--- src/rtl/fixed_mac_ci_pkg.sv ---
// Shared constants, opcodes and FSM state encoding for the fixed-point MUL/MAC
// custom-instruction stage.
package fixed_pkg;

    localparam int WIDTH     = 32;
    localparam int FRAC_BITS = 16;
    localparam int ACC_GUARD = 8;

    localparam logic [1:0] OP_MUL  = 2'd0;
    localparam logic [1:0] OP_MAC  = 2'd1;
    localparam logic [1:0] OP_CLR  = 2'd2;
    localparam logic [1:0] OP_READ = 2'd3;

    typedef enum logic [1:0] {
        ST_IDLE  = 2'd0,
        ST_MUL   = 2'd1,
        ST_SCALE = 2'd2,
        ST_DONE  = 2'd3
    } state_e;

    // Half an LSB of the result format, added before the shift to round half up.
    localparam longint ROUND_HALF = longint'(1) << (FRAC_BITS - 1);

endpackage

--- src/rtl/fixed_mac_ci_sat.sv ---
// Signed saturator: narrows IN_W bits to OUT_W bits, clamping to the most
// positive / most negative OUT_W value when the input does not fit.
// Intended for IN_W > OUT_W.
module fixed_sat #(
    parameter int IN_W  = 40,
    parameter int OUT_W = 32
) (
    input  logic signed [IN_W-1:0]  in_i,
    output logic signed [OUT_W-1:0] out_o
);

    localparam int HEAD_W = IN_W - OUT_W + 1;

    // The value fits when every bit from the top down to the OUT_W sign bit agrees.
    logic [HEAD_W-1:0] head;
    assign head = in_i[IN_W-1:OUT_W-1];

    // Pass through when representable, otherwise clamp toward the input's sign.
    always_comb begin
        out_o = in_i[OUT_W-1:0];
        if (!((&head) || !(|head))) begin
            out_o = in_i[IN_W-1] ? {1'b1, {(OUT_W-1){1'b0}}}
                                 : {1'b0, {(OUT_W-1){1'b1}}};
        end
    end

endmodule

--- src/rtl/fixed_mac_ci.sv ---
// Fixed-point MUL/MAC custom-instruction stage: multiply, round, rescale,
// saturate and optionally accumulate into a guarded accumulator.
//
// Handshake: start is a one-cycle request, sampled only in IDLE while clk_en is
// high; it is ignored in every other state. done is a registered pulse that is
// high for exactly one enabled cycle and result is valid while done is high,
// holding its value until the next completion. clk_en low freezes everything,
// including a pending done pulse.
module fixed_mac_ci
    import fixed_pkg::*;
#(
    parameter int WIDTH     = fixed_pkg::WIDTH,
    parameter int FRAC_BITS = fixed_pkg::FRAC_BITS,
    parameter int ACC_GUARD = fixed_pkg::ACC_GUARD
) (
    input  logic             clk,
    input  logic             reset_n,
    input  logic             clk_en,
    input  logic             start,
    input  logic [1:0]       n,
    input  logic [WIDTH-1:0] dataa,
    input  logic [WIDTH-1:0] datab,
    output logic [WIDTH-1:0] result,
    output logic             done
);

    localparam int ACC_W  = WIDTH + ACC_GUARD;
    localparam int PROD_W = 2 * WIDTH;
    localparam int SUM_W  = PROD_W + 1;
    localparam logic signed [SUM_W-1:0] ROUND_K = SUM_W'(1) <<< (FRAC_BITS - 1);

    state_e                    state_q, state_d;
    logic [1:0]                op_q;
    logic signed [WIDTH-1:0]   a_q, b_q;
    logic signed [PROD_W-1:0]  prod_q;
    logic signed [ACC_W-1:0]   acc_q, acc_d;
    logic [WIDTH-1:0]          result_q;
    logic                      done_q;

    logic                      load_ops;
    logic                      commit;
    logic [1:0]                eff_op;

    logic signed [SUM_W-1:0]   rounded_sum;
    logic signed [SUM_W-1:0]   shifted;
    logic signed [ACC_W-1:0]   scaled;
    logic signed [ACC_W:0]     mac_sum;
    logic signed [ACC_W-1:0]   mac_sat;
    logic signed [ACC_W-1:0]   res_src;
    logic signed [WIDTH-1:0]   result_d;

    // Next-state logic; CLR/READ commit straight from IDLE using the live opcode,
    // MUL/MAC commit from SCALE using the latched one.
    always_comb begin
        state_d  = state_q;
        load_ops = 1'b0;
        commit   = 1'b0;
        eff_op   = op_q;
        case (state_q)
            ST_IDLE: begin
                eff_op = n;
                if (start) begin
                    if (n[1]) begin
                        state_d = ST_DONE;
                        commit  = 1'b1;
                    end else begin
                        state_d  = ST_MUL;
                        load_ops = 1'b1;
                    end
                end
            end
            ST_MUL:   state_d = ST_SCALE;
            ST_SCALE: begin
                state_d = ST_DONE;
                commit  = 1'b1;
            end
            ST_DONE:  state_d = ST_IDLE;
            default:  state_d = ST_IDLE;
        endcase
    end

    // Round half up, then arithmetic shift back into the result format.
    assign rounded_sum = $signed({prod_q[PROD_W-1], prod_q}) + ROUND_K;
    assign shifted     = rounded_sum >>> FRAC_BITS;

    fixed_sat #(.IN_W(SUM_W), .OUT_W(ACC_W)) u_sat_scaled (
        .in_i  (shifted),
        .out_o (scaled)
    );

    assign mac_sum = $signed({acc_q[ACC_W-1], acc_q}) + $signed({scaled[ACC_W-1], scaled});

    fixed_sat #(.IN_W(ACC_W + 1), .OUT_W(ACC_W)) u_sat_acc (
        .in_i  (mac_sum),
        .out_o (mac_sat)
    );

    // Accumulator update and result source selection for the committing op.
    always_comb begin
        acc_d = acc_q;
        case (eff_op)
            OP_MAC:  acc_d = mac_sat;
            OP_CLR:  acc_d = '0;
            default: acc_d = acc_q;
        endcase
        res_src = (eff_op == OP_MUL) ? scaled : acc_d;
    end

    fixed_sat #(.IN_W(ACC_W), .OUT_W(WIDTH)) u_sat_res (
        .in_i  (res_src),
        .out_o (result_d)
    );

    // State, operand, product, accumulator and result registers; all frozen by clk_en.
    always_ff @(posedge clk or negedge reset_n) begin
        if (!reset_n) begin
            state_q  <= ST_IDLE;
            op_q     <= 2'd0;
            a_q      <= '0;
            b_q      <= '0;
            prod_q   <= '0;
            acc_q    <= '0;
            result_q <= '0;
            done_q   <= 1'b0;
        end else if (clk_en) begin
            state_q <= state_d;
            done_q  <= (state_d == ST_DONE);
            if (load_ops) begin
                a_q  <= dataa;
                b_q  <= datab;
                op_q <= n;
            end
            if (state_q == ST_MUL) begin
                prod_q <= PROD_W'(a_q) * PROD_W'(b_q);
            end
            if (commit) begin
                acc_q    <= acc_d;
                result_q <= result_d;
            end
        end
    end

    assign result = result_q;
    assign done   = done_q;

endmodule
--- config.mk ---
export PLATFORM = ihp-sg13g2
export DESIGN_NAME = fixed_mac_ci
export DESIGN_NICKNAME = d
export VERILOG_FILES = /design/src/rtl/fixed_mac_ci_pkg.sv /design/src/rtl/fixed_mac_ci_sat.sv /design/src/rtl/fixed_mac_ci.sv
export SDC_FILE = /design/constraint.sdc
export NUM_CORES = 2
export LEC_CHECK = 0
export BUFFER_PORTS_ARGS = -buffer_cell sg13g2_buf_2
export CORE_MARGIN = 20
export CORE_UTILIZATION = 65
export DETAILED_ROUTE_END_ITERATION = 8
export PLACE_DENSITY = 0.79
export SLEW_MARGIN = 20
export SYNTH_ARGS = -nofsm -noshare
export SYNTH_HDL_FRONTEND = slang
export SYNTH_SLANG_ARGS = --single-unit
--- constraint.sdc ---
create_clock -name clk -period 7.25 [get_ports clk]
set_input_delay 0 -clock clk [delete_from_list [all_inputs] [get_ports clk]]
set_output_delay 0 -clock clk [all_outputs]
set_load 0.05 [all_outputs]
--- ihp-sg13g2_excerpts/config.mk ---
# Some lines of ihp-sg13g2/config.mk
# A value set with ?= is a default, which the design's own settings replace.
export DONT_USE_CELLS += \
sg13g2_lgcp_1 \
sg13g2_sighold \
sg13g2_slgcp_1 \
sg13g2_dfrbp_2
export IO_PLACER_V ?= Metal2
export IO_PLACER_H ?= Metal3
export CORE_MARGIN ?= 17.5
export PLACE_DENSITY ?= 0.65
export MIN_ROUTING_LAYER    ?= Metal2
export MAX_ROUTING_LAYER    ?= Metal5
--- ihp-sg13g2_excerpts/tech.lef ---
# Some lines of ihp-sg13g2/lef/sg13g2_tech.lef
LAYER Metal1
  TYPE ROUTING ;
  DIRECTION HORIZONTAL ;
  PITCH 0.42 ;
  WIDTH 0.16 ;
END Metal1
LAYER Metal2
  TYPE ROUTING ;
  DIRECTION VERTICAL ;
  PITCH 0.48 ;
  WIDTH 0.20 ;
END Metal2
LAYER Metal3
  TYPE ROUTING ;
  DIRECTION HORIZONTAL ;
  PITCH 0.42 ;
  WIDTH 0.20 ;
END Metal3
LAYER Metal4
  TYPE ROUTING ;
  DIRECTION VERTICAL ;
  PITCH 0.48 ;
  WIDTH 0.20 ;
END Metal4
LAYER Metal5
  TYPE ROUTING ;
  DIRECTION HORIZONTAL ;
  PITCH 0.42 ;
  WIDTH 0.20 ;
END Metal5
# Some lines of ihp-sg13g2/lef/sg13g2_stdcell.lef
SITE CoreSite
  CLASS CORE ;
  SIZE 0.48 BY 3.78 ;
END CoreSite
--- ihp-sg13g2_excerpts/setRC.tcl ---
# Some lines of ihp-sg13g2/setRC.tcl
# kohm/um and pF/um, for estimates until the routed wires are extracted.
set_layer_rc -layer Metal2 -resistance 2.53519E-03 -capacitance 1.69121E-04
set_layer_rc -layer Metal3 -resistance 1.54329E-03 -capacitance 1.82832E-04
set_layer_rc -layer Metal4 -resistance 6.31424E-04 -capacitance 1.66454E-04
set_layer_rc -layer Metal5 -resistance 6.84051E-04 -capacitance 8.57431E-05
set_wire_rc -signal -resistance 2.07259E-03 -capacitance 1.73072E-04
set_wire_rc -clock -resistance 2.48603E-03 -capacitance 1.44812E-04
--- ihp-sg13g2_excerpts/cells.lib ---
/* Excerpt of the cell library that the flow read, with its values unchanged. Cells: for some kinds
   of gate, the type with the most instances after synthesis. Some cells of the worst setup path
   after synthesis are included. Some of that path's arcs have their delay table, with only the
   index points near the path's slews and loads. The other tables are samples, cut to their first
   index points. Everything else is left out. */
/* ihp-sg13g2/lib/sg13g2_stdcell_typ_1p20V_25C.lib */
library (sg13g2_stdcell_typ_1p20V_25C) {
  delay_model : table_lookup;
  capacitive_load_unit (1,pf);
  leakage_power_unit : "1pW";
  time_unit : "1ns";
  voltage_unit : "1V";
  nom_temperature : 25;
  nom_voltage : 1.2;
  operating_conditions (sg13g2_stdcell_typ_1p20V_25C) {
    process : 1;
    temperature : 25;
    voltage : 1.2;
  }
  power_lut_template (POWER_7x7ds1) {
    variable_1 : input_transition_time;
    variable_2 : total_output_net_capacitance;
  }
  lu_table_template (TIMING_DELAY_7x7ds1) {
    variable_1 : input_net_transition;
    variable_2 : total_output_net_capacitance;
  }
  cell (sg13g2_buf_1) {
    area : 7.2576;
    cell_leakage_power : 110.317;
    pin (X) {
      direction : "output";
      function : "A";
    }
    pin (A) {
      direction : "input";
      capacitance : 0.00226339;
      rise_capacitance : 0.00229273;
      fall_capacitance : 0.00223405;
    }
  }
  cell (sg13g2_buf_8) {
    area : 23.5872;
    pin (X) {
      direction : "output";
      function : "A";
      timing () {
        related_pin : "A";
        timing_sense : positive_unate;
        timing_type : combinational;
        cell_fall (TIMING_DELAY_7x7ds1) {
          index_1 ("0.0186, 0.0966");
          index_2 ("0.001, 0.1872");
          values ( \
            "0.0630408, 0.128584", \
            "0.100198, 0.166951" \
          );
        }
      }
    }
    pin (A) {
      direction : "input";
      capacitance : 0.00856578;
      rise_capacitance : 0.00870885;
      fall_capacitance : 0.00842272;
    }
  }
  cell (sg13g2_dfrbpq_1) {
    area : 48.9888;
    pin (Q) {
      direction : "output";
      function : "IQ";
      timing () {
        related_pin : "CLK";
        timing_sense : non_unate;
        timing_type : rising_edge;
        cell_rise (TIMING_DELAY_7x7ds1) {
          index_1 ("0.0186, 0.0966");
          index_2 ("0.001, 0.0234");
          values ( \
            "0.156312, 0.221556", \
            "0.193883, 0.259702" \
          );
        }
      }
    }
    pin (CLK) {
      direction : "input";
      capacitance : 0.00276968;
      rise_capacitance : 0.00296935;
      fall_capacitance : 0.00253673;
    }
    pin (D) {
      direction : "input";
      capacitance : 0.00141962;
      rise_capacitance : 0.00140953;
      fall_capacitance : 0.00142972;
    }
    pin (RESET_B) {
      direction : "input";
      capacitance : 0.00508666;
      rise_capacitance : 0.00509659;
      fall_capacitance : 0.00507838;
    }
    ff (IQ,IQN) {
      clear : "RESET_B'";
      clocked_on : "CLK";
      next_state : "D";
    }
  }
  cell (sg13g2_nand2_1) {
    area : 7.2576;
    cell_leakage_power : 81.2456;
    pin (Y) {
      direction : "output";
      function : "!(A*B)";
    }
    pin (A) {
      direction : "input";
      capacitance : 0.00288593;
      rise_capacitance : 0.00292764;
      fall_capacitance : 0.00284422;
    }
    pin (B) {
      direction : "input";
      capacitance : 0.00297812;
      rise_capacitance : 0.00309603;
      fall_capacitance : 0.0028602;
    }
  }
  cell (sg13g2_nor4_2) {
    area : 21.7728;
    pin (Y) {
      direction : "output";
      function : "!(A+B+C+D)";
      timing () {
        related_pin : "D";
        timing_sense : negative_unate;
        timing_type : combinational;
        cell_rise (TIMING_DELAY_7x7ds1) {
          index_1 ("0.0186, 0.0966");
          index_2 ("0.001, 0.0468");
          values ( \
            "0.0622659, 0.339914", \
            "0.0865372, 0.365531" \
          );
        }
      }
    }
    pin (A) {
      direction : "input";
      capacitance : 0.00575888;
      rise_capacitance : 0.00569235;
      fall_capacitance : 0.0058254;
    }
    pin (B) {
      direction : "input";
      capacitance : 0.00571716;
      rise_capacitance : 0.00569981;
      fall_capacitance : 0.0057345;
    }
    pin (C) {
      direction : "input";
      capacitance : 0.00567206;
      rise_capacitance : 0.00570015;
      fall_capacitance : 0.00564397;
    }
    pin (D) {
      direction : "input";
      capacitance : 0.00553397;
      rise_capacitance : 0.00571868;
      fall_capacitance : 0.00534926;
    }
  }
  cell (sg13g2_o21ai_1) {
    area : 9.072;
    cell_leakage_power : 126.64;
    pin (Y) {
      direction : "output";
      function : "!((A1+A2)*B1)";
      timing () {
        related_pin : "A2";
        timing_sense : negative_unate;
        timing_type : combinational;
        cell_rise (TIMING_DELAY_7x7ds1) {
          index_1 ("0.0186, 0.0966, 0.174");
          index_2 ("0.001, 0.0234");
          values ( \
            "0.0584838, 0.216364", \
            "0.0878974, 0.251992", \
            "0.108542, 0.286795" \
          );
        }
      }
    }
    pin (A1) {
      direction : "input";
      capacitance : 0.00337155;
      rise_capacitance : 0.00346418;
      fall_capacitance : 0.00327892;
    }
    pin (A2) {
      direction : "input";
      capacitance : 0.0033406;
      rise_capacitance : 0.00352754;
      fall_capacitance : 0.00315366;
    }
    pin (B1) {
      direction : "input";
      capacitance : 0.00320963;
      rise_capacitance : 0.00329962;
      fall_capacitance : 0.00311964;
    }
  }
  cell (sg13g2_xnor2_1) {
    area : 14.5152;
    cell_leakage_power : 194.767;
    pin (Y) {
      direction : "output";
      function : "!(A^B)";
      internal_power () {
        related_pin : "B";
        rise_power (POWER_7x7ds1) {
          index_1 ("0.0186, 0.0966");
          index_2 ("0.001, 0.0234");
          values ( \
            "0.00795466, 0.0079216", \
            "0.00761747, 0.00777512" \
          );
        }
      }
    }
    pin (A) {
      direction : "input";
      capacitance : 0.00562179;
      rise_capacitance : 0.00565498;
      fall_capacitance : 0.0055886;
    }
    pin (B) {
      direction : "input";
      capacitance : 0.00508831;
      rise_capacitance : 0.00510961;
      fall_capacitance : 0.00506701;
    }
  }
}
=== Use of the excerpt's cells after synthesis ===
{| class="wikitable"
|+ Cells by type
! cell !! number !! area (um^2)
|-
| nand2_1 || 1802 || 13078.2
|-
| xnor2_1 || 1668 || 24211.4
|-
| o21ai_1 || 1117 || 10133.4
|-
| buf_1 || 762 || 5530.3
|-
| dfrbpq_1 || 190 || 9307.9
|-
| buf_8 || 172 || 4057.0
|-
| nor4_2 || 8 || 174.2
|-
| types not in the excerpt (33) || 4814 || 50213.7
|-
| all cells || 10533 || 116706.1
|}

=== Worst setup path after synthesis, arc by arc ===
No wires, ideal clock.

* Path kind: reg2reg
* Launch clock arrival: 0.0000 ns

{| class="wikitable"
|+ Arcs
! cell !! pins !! transitions !! slew at the input (ns) !! load (pF) !! cell delay (ns) !! output arrival (ns)
|-
| dfrbpq_1 || CLK->Q || rise->rise || 0.0000 || 0.0087 || 0.1698 || 0.1698
|-
| buf_8 || A->X || rise->rise || 0.0467 || 0.0262 || 0.0794 || 0.2492
|-
| nand3_1 || B->Y || rise->fall || 0.0278 || 0.0036 || 0.0719 || 0.3211
|-
| buf_4 || A->X || fall->fall || 0.0554 || 0.0139 || 0.0891 || 0.4101
|-
| nor4_2 || B->Y || fall->rise || 0.0270 || 0.0113 || 0.1711 || 0.5812
|-
| nand4_1 || D->Y || rise->fall || 0.1606 || 0.0108 || 0.2048 || 0.7860
|-
| nor4_2 || B->Y || fall->rise || 0.1585 || 0.0108 || 0.2048 || 0.9909
|-
| nand4_1 || C->Y || rise->fall || 0.1585 || 0.0026 || 0.1325 || 1.1233
|-
| buf_2 || A->X || fall->fall || 0.0784 || 0.0161 || 0.1095 || 1.2328
|-
| nor4_2 || D->Y || fall->rise || 0.0392 || 0.0133 || 0.1432 || 1.3760
|-
| nand4_1 || D->Y || rise->fall || 0.1736 || 0.0026 || 0.1396 || 1.5156
|-
| buf_2 || A->X || fall->fall || 0.0759 || 0.0139 || 0.1053 || 1.6208
|-
| (+36 left out) || - || - || - || - || - || -
|-
| nand2b_1 || A_N->Y || fall->fall || 0.0238 || 0.0084 || 0.0966 || 4.8761
|-
| buf_8 || A->X || fall->fall || 0.0669 || 0.0264 || 0.0951 || 4.9712
|-
| a21oi_2 || A1->Y || fall->rise || 0.0270 || 0.0060 || 0.0604 || 5.0316
|-
| a21oi_1 || B1->Y || rise->fall || 0.0574 || 0.0032 || 0.0393 || 5.0709
|-
| o21ai_1 || A2->Y || fall->rise || 0.0576 || 0.0061 || 0.1099 || 5.1807
|-
| nand4_1 || B->Y || rise->fall || 0.1008 || 0.0027 || 0.1125 || 5.2932
|-
| nor4_1 || D->Y || fall->rise || 0.0802 || 0.0058 || 0.1483 || 5.4415
|-
| a21oi_2 || B1->Y || rise->fall || 0.1631 || 0.0084 || 0.0648 || 5.5062
|-
| buf_8 || A->X || fall->fall || 0.0578 || 0.0278 || 0.0912 || 5.5974
|-
| buf_8 || A->X || fall->fall || 0.0272 || 0.0229 || 0.0749 || 5.6723
|-
| or2_1 || A->X || fall->fall || 0.0244 || 0.0030 || 0.1006 || 5.7729
|-
| a22oi_1 || B2->Y || fall->rise || 0.0284 || 0.0014 || 0.0548 || 5.8277
|}

* Arrival: 5.8277 ns
* Data required time: 7.1233 ns
* Path slack: 1.2956 ns

==> flow_summary.toml <==
[status]
outcome = "finished with violations"
violations = "max-fanout violations"

[detailed_routing]
route.detailed.drc = 0
post_drt_wl_per_cell_um = 25.4
drt-pass1-iter-count = 5
dr_wl_metal4_mm = 24.1
routed-wl-metal3_mm = 120
drtAntennaViolNets = 0
wirelength_mm = 269
top_layer = "Metal5"
num_vias = 69600
drt_iter0_markers = 5162
avgViaCountPerCell = 6.59
metal2_length_mm = 123

[floorplanning]
coreArea_um2 = 178000
die_h_um = 464
fp.dieW_um = 464
initial_utilization_pct = 65.7
die_area_um2 = 215000
placementRows = 111
taps = 0
num_io_pins = 103

[critical_path]
crit_slowest_cell = "a221oi_1"
cp-end-kind = "flop"
cpMostUsedCell = "o21ai_1"
critPathMaxStageDelay_ns = 0.28
worstPathMaxFanout = 8
startpoint_type = "flop"
worstPathArrival_ns = 7.22
required_ns = 7.44
crit_type = "flop to flop"

[timing]
drv_fanout = 1
hold_violations = 0
fmax_mhz = 142
tightest_slew_ns = 0.653
period_share_pct = 96.9
fin_crit_ns = 7.03
skew_ns = 0.0272
relSlewSlack_pct = 74.0
setup_viol = 0
drv_slew = 0

[logic_synthesis]
ys_warn_count = 1
synth_fp_nets = 10600
synth_cell_types = 40
seq_area_frac_synth_pct = 7.98
synth_cells = 10500
synth.avg_cell_area_um2 = 11.1
netlist_area_um2 = 117000
ys.flop_type = "dfrbpq_1"
ys_ff_latch = 190

[cells_and_area]
final_cell_area_um2 = 116000
area_growth_pct = -0.721
final_cell_mix = "nand2_1, xnor2_1, o21ai_1"
n_antenna_cell = 0
fin_nets = 10600
final_common_cell = "nand2_1"
drive_above_1_share_pct = 4.73
final_core_util_pct = 65.2
fillers = 9556

[cts]
clockRootBuffer = "buf_16"
cts_buffer_depth = 3
clk_latency_ns = 0.33
numCtsBuffers = 49
tritoncts = "done"
clkSinkCount = 190
clkTransAtPathRegs_ns = 0.02
cts_max_level = 5

[global_route]
grt_pass1_wl_mm = 406
grt_pass1_vias = 62700
grt_max_degree = 17
grt_usage_pct = 15.3
antenna_found_initial = 0
overflow = 0

[job]
drv_cap = 0

[placement]
port_buffers = 102
hpwl_mm = 221
placedInstanceArea_um2 = 109000
finalWeightedCongestion = 0.570

[worst_hold_path]
holdCritPathClass = "input port to flop"
[per-stage QoR]
step,instances,hold WS [ns],setup TNS (ns),setup WS [ns]
floorplan,10500,0.0956,0,1.30
global placement,10100,0.166,0,0.168
detailed placement,10100,0.166,-0.0536,-0.0536
CTS,10300,0.0414,0,0.00122
global route,10600,0.0253,-0.871,-0.208
finish,10600,0.138,0,0.222
[synthesized netlist by cell type, types with 3 or more instances]
| library cell | count | share of area (%) |
|---|---|---|
| nand3b_1 | 31 | 0.34 |
| a21oi_1 | 617 | 4.8 |
| nor4_1 | 36 | 0.34 |
| or3_1 | 56 | 0.61 |
| nor2_2 | 4 | 0.037 |
| and4_1 | 31 | 0.39 |
| a21o_1 | 226 | 2.5 |
| buf_8 | 172 | 3.5 |
| xor2_1 | 558 | 6.9 |
| buf_2 | 224 | 1.7 |
| nor2b_2 | 3 | 0.033 |
| nand2_1 | 1802 | 11 |
| nand4_1 | 200 | 1.9 |
| and3_1 | 45 | 0.49 |
| or4_1 | 11 | 0.14 |
| nand2b_1 | 222 | 1.7 |
| a22oi_1 | 282 | 2.6 |
| dfrbpq_1 | 190 | 8.0 |
| nand3_1 | 165 | 1.3 |
| a221oi_1 | 81 | 1.0 |
| nor3_2 | 4 | 0.056 |
| or2_1 | 261 | 2.0 |
| nor2_1 | 659 | 4.1 |
| o21ai_1 | 1117 | 8.7 |
| buf_16 | 24 | 0.93 |
| and2_1 | 279 | 2.2 |
| nand2_2 | 13 | 0.12 |
| nor2b_1 | 137 | 1.1 |
| a21oi_2 | 18 | 0.22 |
| inv_1 | 262 | 1.2 |
| nor4_2 | 8 | 0.15 |
| buf_4 | 118 | 1.5 |
| xnor2_1 | 1668 | 21 |
| nor3_1 | 129 | 1.0 |
| buf_1 | 762 | 4.7 |
| mux2_1 | 114 | 1.8 |
[logic make-up after synthesis]
| logic type | share of synthesized area [%] |
|---|---|
| AO/OA/AOI/OAI | 19.8 |
| XOR/XNOR | 27.7 |
| buffers and inverters | 13.6 |
| flip-flops | 7.98 |
| multiplexers | 1.80 |
| AND/OR/NAND/NOR | 29.1 |
[path summary, 6_finish.rpt]
path	cells after the start	slack, ns	to	startpoint
max in group asynchronous	7	5.59	result[8]	reset_n
min	3	0.14	op_q[1]	n[1]
min reg2reg	1	0.27	op_q[1]	op_q[1]
min in group asynchronous	2	0.43	a_q[25]	reset_n
max	46	0.22	prod_q[60]	b_q[22]
max reg2reg	46	0.22	prod_q[60]	b_q[22]
[what timing repair did]
action | CTS | global route
endpoints found under the setup margin | 1 | 62
hold endpoints to repair | 71 | 0
pin swaps | 1 | 246
hold buffers | 70 | 0
setup buffers | 2 | 305
gates resized for setup | 0 | 157
gates cloned | 0 | 0
[registers in the layout, indices dropped and copies added, names as in the netlist]
name	cells
a_q	32
acc_q	40
b_q	32
done	1
op_q	2
prod_q	49
result	32
state_q	2
[cell type report]
| cell class | instances | area (µm²) | area share [%] |
|---|---|---|---|
| inverters | 263 | 1430 | 1.24 |
| clock buffers | 49 | 2220 | 1.92 |
| clock inverters | 2 | 10.9 | 0.00939 |
| flip-flops and latches | 190 | 9360 | 8.07 |
| repair buffers | 1282 | 11000 | 9.51 |
| multi-input cells | 8779 | 91800 | 79.2 |
[worst max-delay path, delay by kind of cell, from the launching register on]
family          cells  cell delay [ns]
compound gates     23             3.31
xor+xnor           11             1.91
buf+inv             4             0.59
flops               1             0.25
simple gates        8             0.85
[metal layers]
metal | up-vias | track usage (%)
Metal5 | - | 0.0533
Metal4 | 118 | 1.12
Metal3 | 3710 | 25.4
Metal2 | 31400 | 35.4
Metal1 | 34400 | -
Power is not shown: default switching activity piles up to over one toggle a cycle in this logic, so the estimate is an artifact.
